$ cat config.mk
export PLATFORM = asap7
export DESIGN_NAME = spi_note_rx
export DESIGN_NICKNAME = d
export VERILOG_FILES = /design/src/rtl/spi_note_pkg.sv /design/src/rtl/spi_note_rx_sync.sv /design/src/rtl/spi_note_rx.sv
export SDC_FILE = /design/constraint.sdc
export NUM_CORES = 1
export LEC_CHECK = 0
export BUFFER_PORTS_ARGS = -buffer_cell BUFx2_ASAP7_75t_R
export CAP_MARGIN = 15
export CORE_MARGIN = 0.5
export CORE_UTILIZATION = 55
export CORNER = TC
export CTS_BUF_LIST = BUFx4_ASAP7_75t_R BUFx8_ASAP7_75t_R
export DETAILED_ROUTE_END_ITERATION = 8
export GPL_TIMING_DRIVEN = 0
export PLACE_DENSITY = 0.78
export SYNTH_ARGS = -nofsm -noshare
export SYNTH_HDL_FRONTEND = slang
export SYNTH_SLANG_ARGS = --single-unit
$ cat constraint.sdc
# times in ps, capacitances in fF
create_clock -name clk -period 310 [get_ports clk]
set_input_delay 46.5 -clock clk [delete_from_list [all_inputs] [get_ports clk]]
set_output_delay 46.5 -clock clk [all_outputs]
set_load 2 [all_outputs]
$ cat src/rtl/spi_note_pkg.sv
`default_nettype none
// ============================================================================
//  Module      : spi_note_pkg
//  Description : Packet layout and receiver state encoding shared by the
//                note-control SPI slave.
//  Revision    : 1.0  initial release
// ============================================================================
package spi_note_pkg;

    localparam int PKT_BITS      = 32;
    localparam int CNT_W         = 5;
    localparam int HDR_BCAST_BIT = 7;
    localparam int HDR_CH_MSB    = 6;
    localparam int HDR_LSB       = 24;
    localparam int FREQ_LSB      = 8;
    localparam int VOL_LSB       = 0;

    typedef enum logic [1:0] {
        ST_WAIT_CS_LOW = 2'd0,
        ST_IDLE        = 2'd1,
        ST_RECV        = 2'd2,
        ST_COMMIT      = 2'd3
    } rx_state_t;

endpackage
`default_nettype wire

$ cat src/rtl/spi_note_rx_sync.sv
`default_nettype none
// ============================================================================
//  Module      : spi_sync
//  Description : Two-flop synchronisers for the SPI pins plus an sck
//                rising-edge detector, all in the clk domain.
//  Revision    : 1.0  initial release
// ============================================================================
module spi_sync (
    input  logic clk,
    input  logic reset,
    input  logic chipSelect,
    input  logic sck,
    input  logic sdi,
    output logic cs_s,
    output logic sdi_s,
    output logic sck_rise
);

    logic [1:0] r_cs_q;
    logic [1:0] r_sdi_q;
    logic [2:0] r_sck_q;
    logic [1:0] w_cs_d;
    logic [1:0] w_sdi_d;
    logic [2:0] w_sck_d;

    always_comb begin
        w_cs_d  = {r_cs_q[0], chipSelect};
        w_sdi_d = {r_sdi_q[0], sdi};
        w_sck_d = {r_sck_q[1:0], sck};
    end

    // Chains free-run through reset so they reflect the pins on release.
    always_ff @(posedge clk) begin
        r_cs_q  <= w_cs_d;
        r_sdi_q <= w_sdi_d;
        r_sck_q <= w_sck_d;
    end

    assign cs_s     = r_cs_q[1];
    assign sdi_s    = r_sdi_q[1];
    assign sck_rise = r_sck_q[1] & ~r_sck_q[2] & ~reset;

endmodule
`default_nettype wire

$ cat src/rtl/spi_note_rx.sv
`default_nettype none
// ============================================================================
//  Module      : spi_note_rx
//  Description : Oversampled SPI slave receiving 32-bit note packets into a
//                per-channel frequency/volume register file.
//  Revision    : 1.0  initial release
// ============================================================================
module spi_note_rx #(
    parameter int FREQ_W   = 12,
    parameter int VOL_W    = 8,
    parameter int CHANNELS = 4
) (
    input  logic                         clk,
    input  logic                         reset,
    input  logic                         chipSelect,
    input  logic                         sck,
    input  logic                         sdi,
    output logic [CHANNELS*FREQ_W-1:0]   freq,
    output logic [CHANNELS*VOL_W-1:0]    volume,
    output logic                         update,
    output logic [CHANNELS-1:0]          update_mask,
    output logic                         frame_err
);

    import spi_note_pkg::*;

    logic w_cs_s;
    logic w_sdi_s;
    logic w_sck_rise;

    spi_sync u_sync (
        .clk        (clk),
        .reset      (reset),
        .chipSelect (chipSelect),
        .sck        (sck),
        .sdi        (sdi),
        .cs_s       (w_cs_s),
        .sdi_s      (w_sdi_s),
        .sck_rise   (w_sck_rise)
    );

    rx_state_t                     r_state_q,  w_state_d;
    logic [CNT_W-1:0]              r_cnt_q,    w_cnt_d;
    logic [PKT_BITS-1:0]           r_shift_q,  w_shift_d;
    logic [CHANNELS*FREQ_W-1:0]    r_freq_q,   w_freq_d;
    logic [CHANNELS*VOL_W-1:0]     r_vol_q,    w_vol_d;
    logic                          r_update_q, w_update_d;
    logic [CHANNELS-1:0]           r_mask_q,   w_mask_d;
    logic                          r_err_q,    w_err_d;

    logic                          w_edge;
    logic                          w_bcast;
    logic [HDR_CH_MSB:0]           w_idx;
    logic                          w_idx_ok;
    logic [PKT_BITS-1:0]           w_shifted;
    logic                          w_unused;

    assign w_edge    = w_sck_rise & w_cs_s;
    assign w_bcast   = r_shift_q[HDR_LSB + HDR_BCAST_BIT];
    assign w_idx     = r_shift_q[HDR_LSB +: HDR_CH_MSB + 1];
    assign w_idx_ok  = (32'(w_idx) < CHANNELS);
    assign w_shifted = {r_shift_q[PKT_BITS-2:0], w_sdi_s};
    // Upper bits of the freq/volume fields are dropped for narrow widths.
    assign w_unused  = ^r_shift_q;

    always_comb begin
        w_state_d  = r_state_q;
        w_cnt_d    = r_cnt_q;
        w_shift_d  = r_shift_q;
        w_freq_d   = r_freq_q;
        w_vol_d    = r_vol_q;
        w_update_d = 1'b0;
        w_mask_d   = '0;
        w_err_d    = 1'b0;

        case (r_state_q)
            ST_WAIT_CS_LOW: begin
                w_cnt_d = '0;
                if (!w_cs_s) w_state_d = ST_IDLE;
            end
            ST_IDLE: begin
                w_cnt_d = '0;
                if (w_edge) begin
                    w_shift_d = w_shifted;
                    w_cnt_d   = CNT_W'(1);
                    w_state_d = ST_RECV;
                end
            end
            ST_RECV: begin
                if (!w_cs_s) begin
                    w_err_d   = (r_cnt_q != '0);
                    w_cnt_d   = '0;
                    w_state_d = ST_IDLE;
                end else if (w_edge) begin
                    w_shift_d = w_shifted;
                    w_cnt_d   = r_cnt_q + CNT_W'(1);
                    if (r_cnt_q == '1) w_state_d = ST_COMMIT;
                end
            end
            ST_COMMIT: begin
                for (int ch = 0; ch < CHANNELS; ch++) begin
                    if (w_bcast || (32'(w_idx) == ch)) begin
                        w_freq_d[ch*FREQ_W +: FREQ_W] = r_shift_q[FREQ_LSB +: FREQ_W];
                        w_vol_d[ch*VOL_W +: VOL_W]    = r_shift_q[VOL_LSB +: VOL_W];
                        w_mask_d[ch]                  = 1'b1;
                    end
                end
                w_update_d = w_bcast | w_idx_ok;
                w_err_d    = ~(w_bcast | w_idx_ok);
                w_cnt_d    = '0;
                // An edge landing here is the first bit of the next packet.
                if (w_edge) begin
                    w_shift_d = w_shifted;
                    w_cnt_d   = CNT_W'(1);
                end
                w_state_d = w_cs_s ? ST_RECV : ST_IDLE;
            end
            default: w_state_d = ST_WAIT_CS_LOW;
        endcase
    end

    always_ff @(posedge clk) begin
        if (reset) begin
            r_state_q  <= ST_WAIT_CS_LOW;
            r_cnt_q    <= '0;
            r_shift_q  <= '0;
            r_freq_q   <= '0;
            r_vol_q    <= '0;
            r_update_q <= 1'b0;
            r_mask_q   <= '0;
            r_err_q    <= 1'b0;
        end else begin
            r_state_q  <= w_state_d;
            r_cnt_q    <= w_cnt_d;
            r_shift_q  <= w_shift_d;
            r_freq_q   <= w_freq_d;
            r_vol_q    <= w_vol_d;
            r_update_q <= w_update_d;
            r_mask_q   <= w_mask_d;
            r_err_q    <= w_err_d;
        end
    end

    assign freq        = r_freq_q;
    assign volume      = r_vol_q;
    assign update      = r_update_q;
    assign update_mask = r_mask_q;
    assign frame_err   = r_err_q;

endmodule
`default_nettype wire

### Word-level counts from Yosys, hierarchy flattened

Cells that the tools add are included.

| cells by class | value |
|---|---|
| $lt $le $gt $ge | 1 |
| divide/modulo/power cells | 0 |
| multiply operators | 0 |
| bitwise gates (word level) | 8 |
| multiplexer cells | 20 |
| $add $sub $neg | 1 |
| shift operators | 0 |
| equality and inequality tests | 12 |
| reduce and logical (&&, ||, !) cells | 16 |

Operators by type and width:

| cell | count |
|---|---|
| 32-bit 2-to-1 mux | 2 |
| 32-bit case mux with 2 select lines | 1 |
| 5-bit case mux with 3 select lines | 1 |
| 7-bit by 2-bit equality test with 1-bit output (second input constant) | 2 |
| 2-bit 2-to-1 mux | 6 |
| 5-bit 2-to-1 mux | 2 |
| 2-bit AND reduction | 5 |
| 2-bit case mux with 4 select lines | 1 |
| 7-bit by 1-bit equality test with 1-bit output (second input constant) | 1 |
| 7-bit zero test | 1 |
| 7-bit by 3-bit less-than comparator with 1-bit output (second input constant) | 1 |
| 1-bit 2-to-1 mux | 6 |
| 3-bit != test (second input constant) | 2 |
| 5-bit by 1-bit adder with 5-bit output (second input constant) | 1 |
| 5-bit equality test (second input constant) | 1 |
| 5-bit nonzero test | 1 |
| 2-bit equality test (second input constant) | 2 |
| 1-bit logical OR | 4 |
| 2-bit != test (second input constant) | 2 |
| 1-bit NOT | 4 |
| 4-bit AND reduction | 1 |
| 2-bit OR reduction | 2 |
| 1-bit AND | 3 |
| 2-bit by 1-bit equality test with 1-bit output (second input constant) | 1 |
| other kinds (5) | 5 |

| storage, ports and cells | value |
|---|---|
| bits of input ports | 5 |
| output and inout port bits | 86 |
| memories | 0 |
| bits in latches | 0 |
| memory bits (writable) | 0 |
| logic and storage cells | 75 |
| ROM bits | 0 |
| register bits | 132 |

### Depth between registers and ports, before layout

Gate-level depths: netlist of run 1.

| logic depth | value |
|---|---|
| depth in word-level cells | 7 |
| gate-level depth with buffers | 7 |
| depth with buffers taken out | 4 |

### Modules after synthesis

A second synthesis of run 1 with hierarchy kept.

| second synthesis, totals | value |
|---|---|
| cell total of the unflattened synthesis | 651 |
| area total of the unflattened synthesis | 84.520 um2 |

Modules (own cells, without submodules):

| module | cells an instance | instances | area an instance (um2) | sequential area each (um2) |
|---|---|---|---|---|
| spi_note_rx | 636 | 1 | 82.027 | 36.450 |
| spi_sync | 15 | 1 | 2.493 | 2.041 |

### Worst setup path before layout of run 1

OpenSTA, ideal clock, no wires.

| timing | value |
|---|---|
| kind | reg2reg |
| start | register r_shift_q[29] |
| end | register r_vol_q[2] (netlist: volume[2]) |
| data required time | 292.9 ps |
| path buffers | 2 |
| setup time | 17.1 ps |
| setup slack | 77.0 ps |
| cell stages (with the launch flop) | 7 |
| period minus slack after synthesis | 233.0 ps |
| arrival | 216.0 ps |
| cells stage by stage | DFFHQNx1 -> AND5x2 -> OA21x2 -> BUFx12f -> BUFx12f -> AND3x1 -> AO21x2 |

| on the way | value |
|---|---|
| longest elaborated chain between the ends | 3 |

Ends and longest elaborated chain:

| element | line | source |
|---|---|---|
| start, declared | spi_note_rx.sv:44 | `logic [PKT_BITS-1:0] r_shift_q, w_shift_d;` |
| start signal, assigned | spi_note_rx.sv:135 | `r_shift_q <= w_shift_d;` |
| 7-bit zero test | spi_note_rx.sv:102 | `if (w_bcast \|\| (32'(w_idx) == ch)) begin` |
| 1-bit logical OR | spi_note_rx.sv:102 |  |
| 2-bit AND reduction (no line) | n/a |  |
| end signal, assigned | spi_note_rx.sv:137 | `r_vol_q <= w_vol_d;` |
| end, declared | spi_note_rx.sv:46 | `logic [CHANNELS*VOL_W-1:0] r_vol_q, w_vol_d;` |

Every way passes these cells.
A chain may end at the register's enable or synchronous reset.

### Final worst setup path of run 1

| timing | value |
|---|---|
| start | register r_shift_q[29] |
| end | register r_freq_q[31] (netlist: freq[31]) |

| on the way | value |
|---|---|
| longest elaborated chain between the ends | 3 |

Ends and longest elaborated chain:

| element | line | source |
|---|---|---|
| 7-bit by 2-bit equality test with 1-bit output | spi_note_rx.sv:102 |  |
| 1-bit logical OR | spi_note_rx.sv:102 |  |
| 2-bit AND reduction (no line) | n/a |  |
| end signal, assigned | spi_note_rx.sv:136 | `r_freq_q <= w_freq_d;` |
| end, declared | spi_note_rx.sv:45 | `logic [CHANNELS*FREQ_W-1:0] r_freq_q, w_freq_d;` |

Every way passes these cells.

==> results.md, run 1 <==
* Multi-input logic area at 35.7 sq um
* Flop pwr share at 51.1%
* WHS at 4.80 ps
* HP Start: reset
* Largest net degree at the start of global routing at 17
* Synth Instances at 630
* Setup crit end kind: register
* Worst slew margin at 80.2%
* Clock network fraction of design power at 46.3%
* DRT M2 WL at 615 microns
* Synth warn at 1
* Drt initial violations at 87
* Setup violators final at 0
* Register clock-pin slew on the reported worst setup and hold paths at 15 ps
* Resized Gates After CTS at 0
* Final worst slack at 61.3 ps
* Main flop type after synthesis: DFFHQNx1
* Max Slew Vio Count at 0
* Routability congestion estimate at 0.545
* Num CTS Buffers at 17
* Fraction of registers with async set/reset at 0%
* Endpoints failing hold at 0
* First-pass GRT wire length at 2500 microns
* Sequential area share after synthesis at 45.5%
* Top routing layer in use: M5
* WHS Endpoint: r_state_q[0]
* Reg area at 38.5 sq um
* Ports at 91
* Port bufs at 89
* Clk_skew at 5.59 ps
* Post-synth cell types at 26
* Fraction of layout cells with a size suffix above 1 at 36.5%
* Max Clock Freq at 4020 MHz
* WL M4 at 126 microns
* Post-synthesis net count at 635
* Critical path depth at 6
* Final Core Density at 66.0%
* MaxCap Viol Count at 0
* Worst reg-to-reg setup slack at 61 ps
* ANT nets after route at 0
* Most frequent cells in the layout: DFFHQNx1, BUFx2, INVx1
* Final Cycle Share at 80.2%
* Clock Path Buffers at 2
* Buf+Inv Stages, Crit Path at 2
* DRT Wirelength at 1570 microns
* Pre-CTS setup slack at 64.4 ps
* Worst Path Max Fanout at 10
* Core area at 150 sq um
* Most frequent CP cell: BUFx12f
* GR Overflow Total at 0
* Starting Density at 56.3%
* Hold Path Cell Cnt at 3
* Lkg Pwr at 0.108 uW
* Worst Setup Start Kind: register
* Sw Pwr at 197 uW
* M3 WL at 777 microns
* Combinational Power Share at 2.6%
* Diodes inserted at 0
* Die area at 180 sq um
* Crit path time final at 249 ps
* Min-delay worst type: primary input to register
* Die width at 13.4 microns
* Slew @ Worst Pin at 63.4 ps
* CTS tree: done
* Area delta synth->final at 17.2%
* Power Density at 10000 nW/um^2
* Vias in the first global route at 5235
* Cell Area, Synth at 84.7 sq um
* Status: completed
* # DRC at 0
* Reg2reg start: r_shift_q[29]
* Total Negative Setup Slacks at 0 ps
* Global-route total usage across every layer at 11.1%
* Commonest non-fill, non-tap cell in the layout: DFFHQNx1
* DPL Wire Length at 1140 microns
* Sw Ratio at 19.8%
* R2R cell count at 6
* Drt first pass iters at 4
* Final-layout fill cell count at 790
* #FFs+latches synth at 132
* Std-Cell Rows at 45
* Slowest cell on crit path: DFFHQNx1
* Crit path required time at 374 ps
* Critical path's top delay family: simple AND/OR/NAND/NOR gates
* DR vias at 5535
* Critical path, cell by cell: AND5x2 > OA21x2 > BUFx12f > BUFx12f > AND3x1 > AO21x2
* Critical path arrival at 313 ps
* Via/cell ratio at 6.52
* Avg WL per Cell at 1.85 microns
* Clock tree sinks at 132
* Die Y at 13.4 microns
* Worst vdd ir at 3620 uV
* Clock insertion delay at the later pin of the skew report at 79 ps
* Root buf cell: BUFx4
* Nets at 752
* RSZ-0062 raised after global routing: false
* Pint at 798 uW
* H-tree depth at 4
* CP max stage delay at 64 ps
* Fin area at 99.2 sq um
* Post-synthesis area per instance at 0.134 sq um
* Placed cell areas at 93.8 sq um
* Critical path class: register to register
* Critical R2R Capture: freq[31]
-- worst max path at each step --
stage / endpoint / slack, ps / startpoint
after detailed placement: freq[6] / 64 / r_shift_q[29]
after floorplan: volume[2] / 77 / r_shift_q[29]
after global routing: freq[6] / 55 / r_shift_q[30]
after CTS: freq[10] / 63 / r_shift_q[29]
after global placement: volume[28] / 67 / r_shift_q[30]
final: freq[31] / 61 / r_shift_q[29]
-- power groups by stage --
stage	combinational [uW]	clock, uW	sequential (uW)
3_5_place_dp	23.6	0	524
2_1_floorplan	20.1	0	524
5_1_grt	26.5	481	508
6_report	25.6	461	508
4_1_cts	24.9	464	509
3_3_place_gp	23.3	0	524
-- cell type report --
| type | count | share of cell area, % |
|---|---|---|
| flip-flops and latches | 132 | 38.8 |
| inverters | 99 | 4.37 |
| multi-input cells | 353 | 35.9 |
| clock buffers | 28 | 4.64 |
| clock inverters | 3 | 0.176 |
| plain buffers | 46 | 6.22 |
| well taps | 90 | 2.65 |
| repair buffers | 98 | 7.20 |
-- sequential cells by signal, summed over array words and instances, names as in the netlist --
name and count:
u_sync.r_sck_q 3, volume 32, update_mask 4, freq 48, r_shift_q 32, u_sync.r_sdi_q 2
u_sync.r_cs_q 2, frame_err 1, r_cnt_q 5, r_state_q 2, update 1
-- stage by stage --
stage	std cells	total power, uW
floorplan	630	544
global placement	809	548
detailed placement	809	548
CTS	846	998
global route	849	1010
finish	849	995
-- synth_stat cells, drive strengths merged (5+ instances only) --
cell    instances  area, sq um
AND2            5        0.437
AND3           63         5.51
AO21           83         8.43
BUF            46         6.17
DFFHQN        132         38.5
INV            99         4.33
NAND2          24         2.27
NOR2           82         7.17
NOR3           21         3.37
OA21            6        0.612
OA211           5        0.583
OAI21          35         4.08
OR3            18         1.57
-- timing repair --
action                                  CTS  global route
hold buffers                              6             3
setup buffers                             0             0
endpoints found under the setup margin    0             0
hold endpoints to repair                  3             3
-- logic make-up (layout without fill, tap and decap cells) --
logic type,count (synthesis),after routing,synth area share [%]
flops,132,132,45.5
simple gates,220,220,25.2
buf+inv,145,274,12.4
xor+xnor,1,1,0.189
compound gates,132,132,16.7
-- layer usage --
metal	GRT usage, %	up-vias
M7	0	-
M3	22.0	288
M4	3.57	65
M2	25.0	2938
M5	3.40	0
M1	-	2244
M6	0	0
-- worst reg2reg max path: stages, from the launching register on --
cell and delay, ps:
DFFHQNx1 64, AND5x2 49, OA21x2 29, BUFx12f 26, BUFx12f 24, AND3x1 25
AO21x2 17
Note: power is estimated with default switching activity, not from simulation.
==> inputs of run 2 (changes only) <==
- clock period: 310 -> 240 ps (I/O delays scaled with it)
==> results.md, run 2 (synthesis gave the netlist of run 1 again) <==
* Clk_skew at 5.83 ps
* Critical Path Source: r_shift_q[26]
* DPL Wire Length at 1140 microns
* Commonest non-fill, non-tap cell in the layout: DFFHQNx1
* Most frequent cells in the layout: DFFHQNx1, BUFx2, INVx1
* Max Clock Freq at 4180 MHz
* CP max stage delay at 58 ps
* Worst vdd ir at 4680 uV
* Fraction of layout cells with a size suffix above 1 at 37.8%
* Power Total at 1290 uW
* Critical path class: register to register
* Clock tree sinks at 132
* MaxCap Viol Count at 0
* DRT Wirelength at 1580 microns
* Pre-CTS setup slack at -5.60 ps
* H-tree depth at 4
* R2R cell count at 6
* RSZ-0062 raised after global routing: true
* ANT nets after route at 0
* Global-route total usage across every layer at 11.1%
* Worst slew margin at 80.1%
* First-pass GRT wire length at 2510 microns
* Std-Cell Rows at 45
* Number of flip-flops under the largest register name at 48
* Core area at 150 sq um
* Largest net degree at the start of global routing at 17
* Slew @ Worst Pin at 63.7 ps
* Port bufs at 89
* Vias in the first global route at 5279
* Critical path arrival at 304 ps
* Area delta synth->final at 18.4%
* GR Overflow Total at 0
* Reg2reg start: r_shift_q[26]
* Slowest cell on crit path: DFFHQNx1
* Clock Path Buffers at 2
* Via/cell ratio at 6.48
* Critical path, cell by cell: AND5x2 > OA21x2 > BUFx6f > BUFx12f > AND3x1 > AO21x2
* Setup crit end kind: register
* Reg area at 38.5 sq um
* Worst Setup EP: freq[2]
* Critical R2R Capture: freq[2]
* DR vias at 5566
* Ports at 91
* Num CTS Buffers at 17
* Critical path depth at 6
* Root buf cell: BUFx4
* Critical path's top delay family: simple AND/OR/NAND/NOR gates
* Starting Density at 56.3%
* Die width at 13.4 microns
* Buf+Inv Stages, Crit Path at 2
* Multi-input logic area at 35.7 sq um
* Nets at 762
* Drt initial violations at 106
* Power Density at 12800 nW/um^2
* Die area at 180 sq um
* Setup violators final at 0
* Endpoints failing hold at 0
* Lkg Pwr at 0.110 uW
* Routability congestion estimate at 0.545
* Worst Setup Start Kind: register
* Max Slew Vio Count at 0
* Die Y at 13.4 microns
* Min-delay worst type: primary input to register
* Worst Path Max Fanout at 10
* Worst reg-to-reg setup slack at 0.6 ps
* Final worst slack at 0.638 ps
* Clock insertion delay at the later pin of the skew report at 79 ps
* Crit path required time at 305 ps
* Avg WL per Cell at 1.84 microns
* Diodes inserted at 0
* # DRC at 0
* Final Cycle Share at 99.7%
* Drt first pass iters at 3
* Register clock-pin slew on the reported worst setup and hold paths at 15 ps
* Crit path time final at 239 ps
* CTS tree: done
* Final-layout fill cell count at 774
* Status: completed
## run 2: cell types whose count changed in the layout (fill, tap and decap cells not counted), sizes merged
cell	change
BUF	+10
## run 2: cell type report
type | instances | share of cell area [%]
flip-flops and latches | 132 | 38.4
multi-input cells | 353 | 35.6
repair buffers | 108 | 8.05
clock buffers | 28 | 4.60
clock inverters | 3 | 0.175
inverters | 99 | 4.34
plain buffers | 46 | 6.17
well taps | 90 | 2.62
## run 2: how the worst min path moves through the flow
stage	start	to	depth (start not counted)
4_1_cts	sck	u_sync.r_sck_q[0]	4
5_1_grt	sdi	u_sync.r_sdi_q[0]	4
6_report	sdi	u_sync.r_sdi_q[0]	4
2_1_floorplan	chipSelect	u_sync.r_cs_q[0]	0
3_5_place_dp	sck	u_sync.r_sck_q[0]	1
3_3_place_gp	sdi	u_sync.r_sdi_q[0]	1
## run 2: metrics by stage
stage | area (sq um) | utilization [%] | hold WS [ps] | setup TNS [ps] | std cells
2_1_floorplan | 84.7 | - | 25.4 | 0 | 630
3_3_place_gp | 93.8 | 62.4 | 41.7 | -139 | 809
3_5_place_dp | 93.8 | 62.4 | 41.7 | -221 | 809
4_1_cts | 99.7 | 66.4 | 8.28 | 0 | 855
5_1_grt | 100 | 66.7 | 4.42 | -140 | 859
6_report | 100 | 66.7 | 9.00 | 0 | 859
## run 2: routing by layer
metal | up-vias | wire length [microns] | GRT usage [%]
M3 | 279 | 785 | 22.2
M2 | 2959 | 626 | 25.0
M6 | 0 | 0 | 0
M1 | 2264 | - | -
M4 | 64 | 125 | 3.55
M5 | 0 | 47 | 3.35
M7 | - | 0 | 0
## run 2: timing repair
item / in CTS / in global routing
gates cloned: 0 / 1
pin swaps: 0 / 1
hold buffers: 10 / 0
endpoints found under the hold margin: 6 / 0
resized for setup: 2 / 5
endpoints found under the setup margin: 68 / 91
setup buffers: 5 / 3
## run 2: worst reg2reg max path: stages, from the launching register on
cell and delay, ps:
DFFHQNx1 58, AND5x2 46, OA21x2 32, BUFx6f 27
BUFx12f 21, AND3x1 25, AO21x2 17
## run 2: report_power, final
part | switching, uW | internal (uW)
logic | 23.2 | 11.1
clock network | 230 | 366
registers | 1.82 | 655
total | 255 | 1030
==> inputs of run 3 (changes only) <==
- GPL_TIMING_DRIVEN: 0 -> 1
- SLEW_MARGIN: default -> 20
==> results.md, run 3 (synthesis gave the netlist of run 1 again) <==
* Core area at 150 sq um
* Vias in the first global route at 5182
* WHS Endpoint: u_sync.r_sdi_q[0]
* Slew @ Worst Pin at 93.2 ps
* Clock tree sinks at 132
* Max Clock Freq at 4040 MHz
* CTS tree: done
* First-pass GRT wire length at 2320 microns
* Endpoints failing hold at 0
* Avg WL per Cell at 1.72 microns
* Routability congestion estimate at 0.531
* Drt initial violations at 129
* Drt first pass iters at 3
* Pint at 1020 uW
* Global-route total usage across every layer at 10.1%
* Via/cell ratio at 6.47
* Die area at 180 sq um
* GR Overflow Total at 0
* Status: complete, but fails checks
* Critical R2R Capture: freq[40]
* Worst reg-to-reg setup slack at -7 ps
* Worst slew margin at 70.9%
* H-tree depth at 4
* Starting Density at 56.3%
* Clock network fraction of design power at 46.0%
* Crit path time final at 247 ps
* Number of flip-flops under the largest register name at 48
* R2R cell count at 6
* Power Density at 13000 nW/um^2
* Register clock-pin slew on the reported worst setup and hold paths at 15 ps
* Min-delay worst type: primary input to register
* DR vias at 5483
* RSZ-0062 raised after global routing: true
* ANT nets after route at 0
* Setup violators final at 21
* HP Start: sdi
* Largest net degree at the start of global routing at 39
* Worst vdd ir at 4480 uV
* Die Y at 13.4 microns
* Final Cycle Share at 103%
* Commonest non-fill, non-tap cell in the layout: DFFHQNx1
* # DRC at 0
* Die width at 13.4 microns
* Sw Pwr at 250 uW
* Nets at 752
* Flop pwr share at 51.5%
* Worst Setup Start Kind: register
* Clock Path Buffers at 2
* Total Negative Setup Slacks at -105 ps
* Most frequent cells in the layout: DFFHQNx1, BUFx2, INVx1
* Worst Path Max Fanout at 8
* Ports at 91
* Max Slew Vio Count at 0
* Pre-CTS setup slack at -6.60 ps
* Final worst slack at -7.23 ps
* Clock insertion delay at the later pin of the skew report at 78 ps
* Reg2reg start: r_shift_q[26]
* Root buf cell: BUFx4
* Area delta synth->final at 15.7%
* Diodes inserted at 0
* Setup crit end kind: register
* DPL Wire Length at 1010 microns
* Port bufs at 90
* Failing checks: setup timing
* Fraction of layout cells with a size suffix above 1 at 36.4%
* Lkg Pwr at 0.104 uW
* Critical path arrival at 318 ps
* DRT Wirelength at 1460 microns
* Clk_skew at 4.21 ps
* Std-Cell Rows at 45
* MaxCap Viol Count at 0
* Num CTS Buffers at 17
* Final Core Density at 65.2%
* Crit path required time at 311 ps
* Final-layout fill cell count at 779
* Combinational Power Share at 2.5%
* Critical path class: register to register
* Sw Ratio at 19.6%
* Hold Path Cell Cnt at 4
## run 3: cell types whose count changed in the layout (fill, tap and decap cells not counted)
cell and delta:
AO21x1 +2, AO21x2 -2, BUFx10 +1, BUFx12f -11
BUFx2 -17, BUFx3 +10, BUFx6f +6, DFFHQNx1 +1
DFFHQNx2 -1, INVx1 +1, INVx2 -2, INVx3 +1
## run 3: layout make-up
class	instances	area (sq um)	area share [%]
clock buffers	27	4.51	4.60
repair buffers	144	12.2	12.4
multi-input cells	353	35.7	36.4
well taps	90	2.62	2.68
clock inverters	3	0.190	0.193
flip-flops and latches	132	38.5	39.3
inverters	99	4.33	4.42
## run 3: power groups by stage
| stage | Combinational (uW) | Sequential, uW | Clock [uW] |
|---|---|---|---|
| after floorplan | 25.9 | 677 | 0 |
| after global placement | 28.7 | 677 | 0 |
| after detailed placement | 29.2 | 677 | 0 |
| after CTS | 31.6 | 657 | 591 |
| after global routing | 33.2 | 655 | 612 |
| final | 31.7 | 656 | 586 |
## run 3: per-layer routing
metal / track usage [%] / up-vias / routed length [microns]
M7: 0 / - / 0
M4: 3.31 / 69 / 116
M6: 0 / 0 / 0
M2: 23.1 / 2871 / 582
M1: - / 2243 / -
M5: 3.54 / 0 / 48
M3: 19.3 / 300 / 710
## run 3: worst max-delay path by stage
| stage | from | end | slack, ps | cells after the start |
|---|---|---|---|---|
| floorplan | r_shift_q[29] | volume[2] | 7 | 6 |
| global placement | r_shift_q[29] | freq[26] | -4 | 5 |
| detailed placement | r_shift_q[29] | freq[32] | -7 | 5 |
| CTS | r_shift_q[29] | freq[17] | -1 | 5 |
| global route | r_shift_q[26] | freq[47] | -11 | 6 |
| finish | r_shift_q[26] | freq[40] | -7 | 6 |
## run 3: worst max-delay path, cell delays in order (launching register included)
cell and delay (ps):
DFFHQNx1 60, AND5x2 45, BUFx3 19, OA211x2 41, BUFx6f 30, NOR3x1 14
AO21x2 29
## run 3: what timing repair did
item / in CTS / in global routing
setup buffers: 1 / 9
hold endpoints to repair: 3 / 0
setup endpoints to repair: 50 / 79
pin swaps: 1 / 17
gates resized for setup: 0 / 2
cloned: 0 / 4
hold buffers: 9 / 0
## run 3: stage by stage
| step | area (sq um) | hold WS, ps | power [uW] | cells |
|---|---|---|---|---|
| after detailed placement | 91.3 | 41.7 | 706 | 795 |
| after CTS | 96.8 | 9.49 | 1280 | 835 |
| after global routing | 98.0 | 6.17 | 1300 | 848 |
| after global placement | 91.3 | 41.6 | 705 | 795 |
| final | 98.0 | 11.4 | 1270 | 848 |
| after floorplan | 84.7 | 25.4 | 703 | 630 |
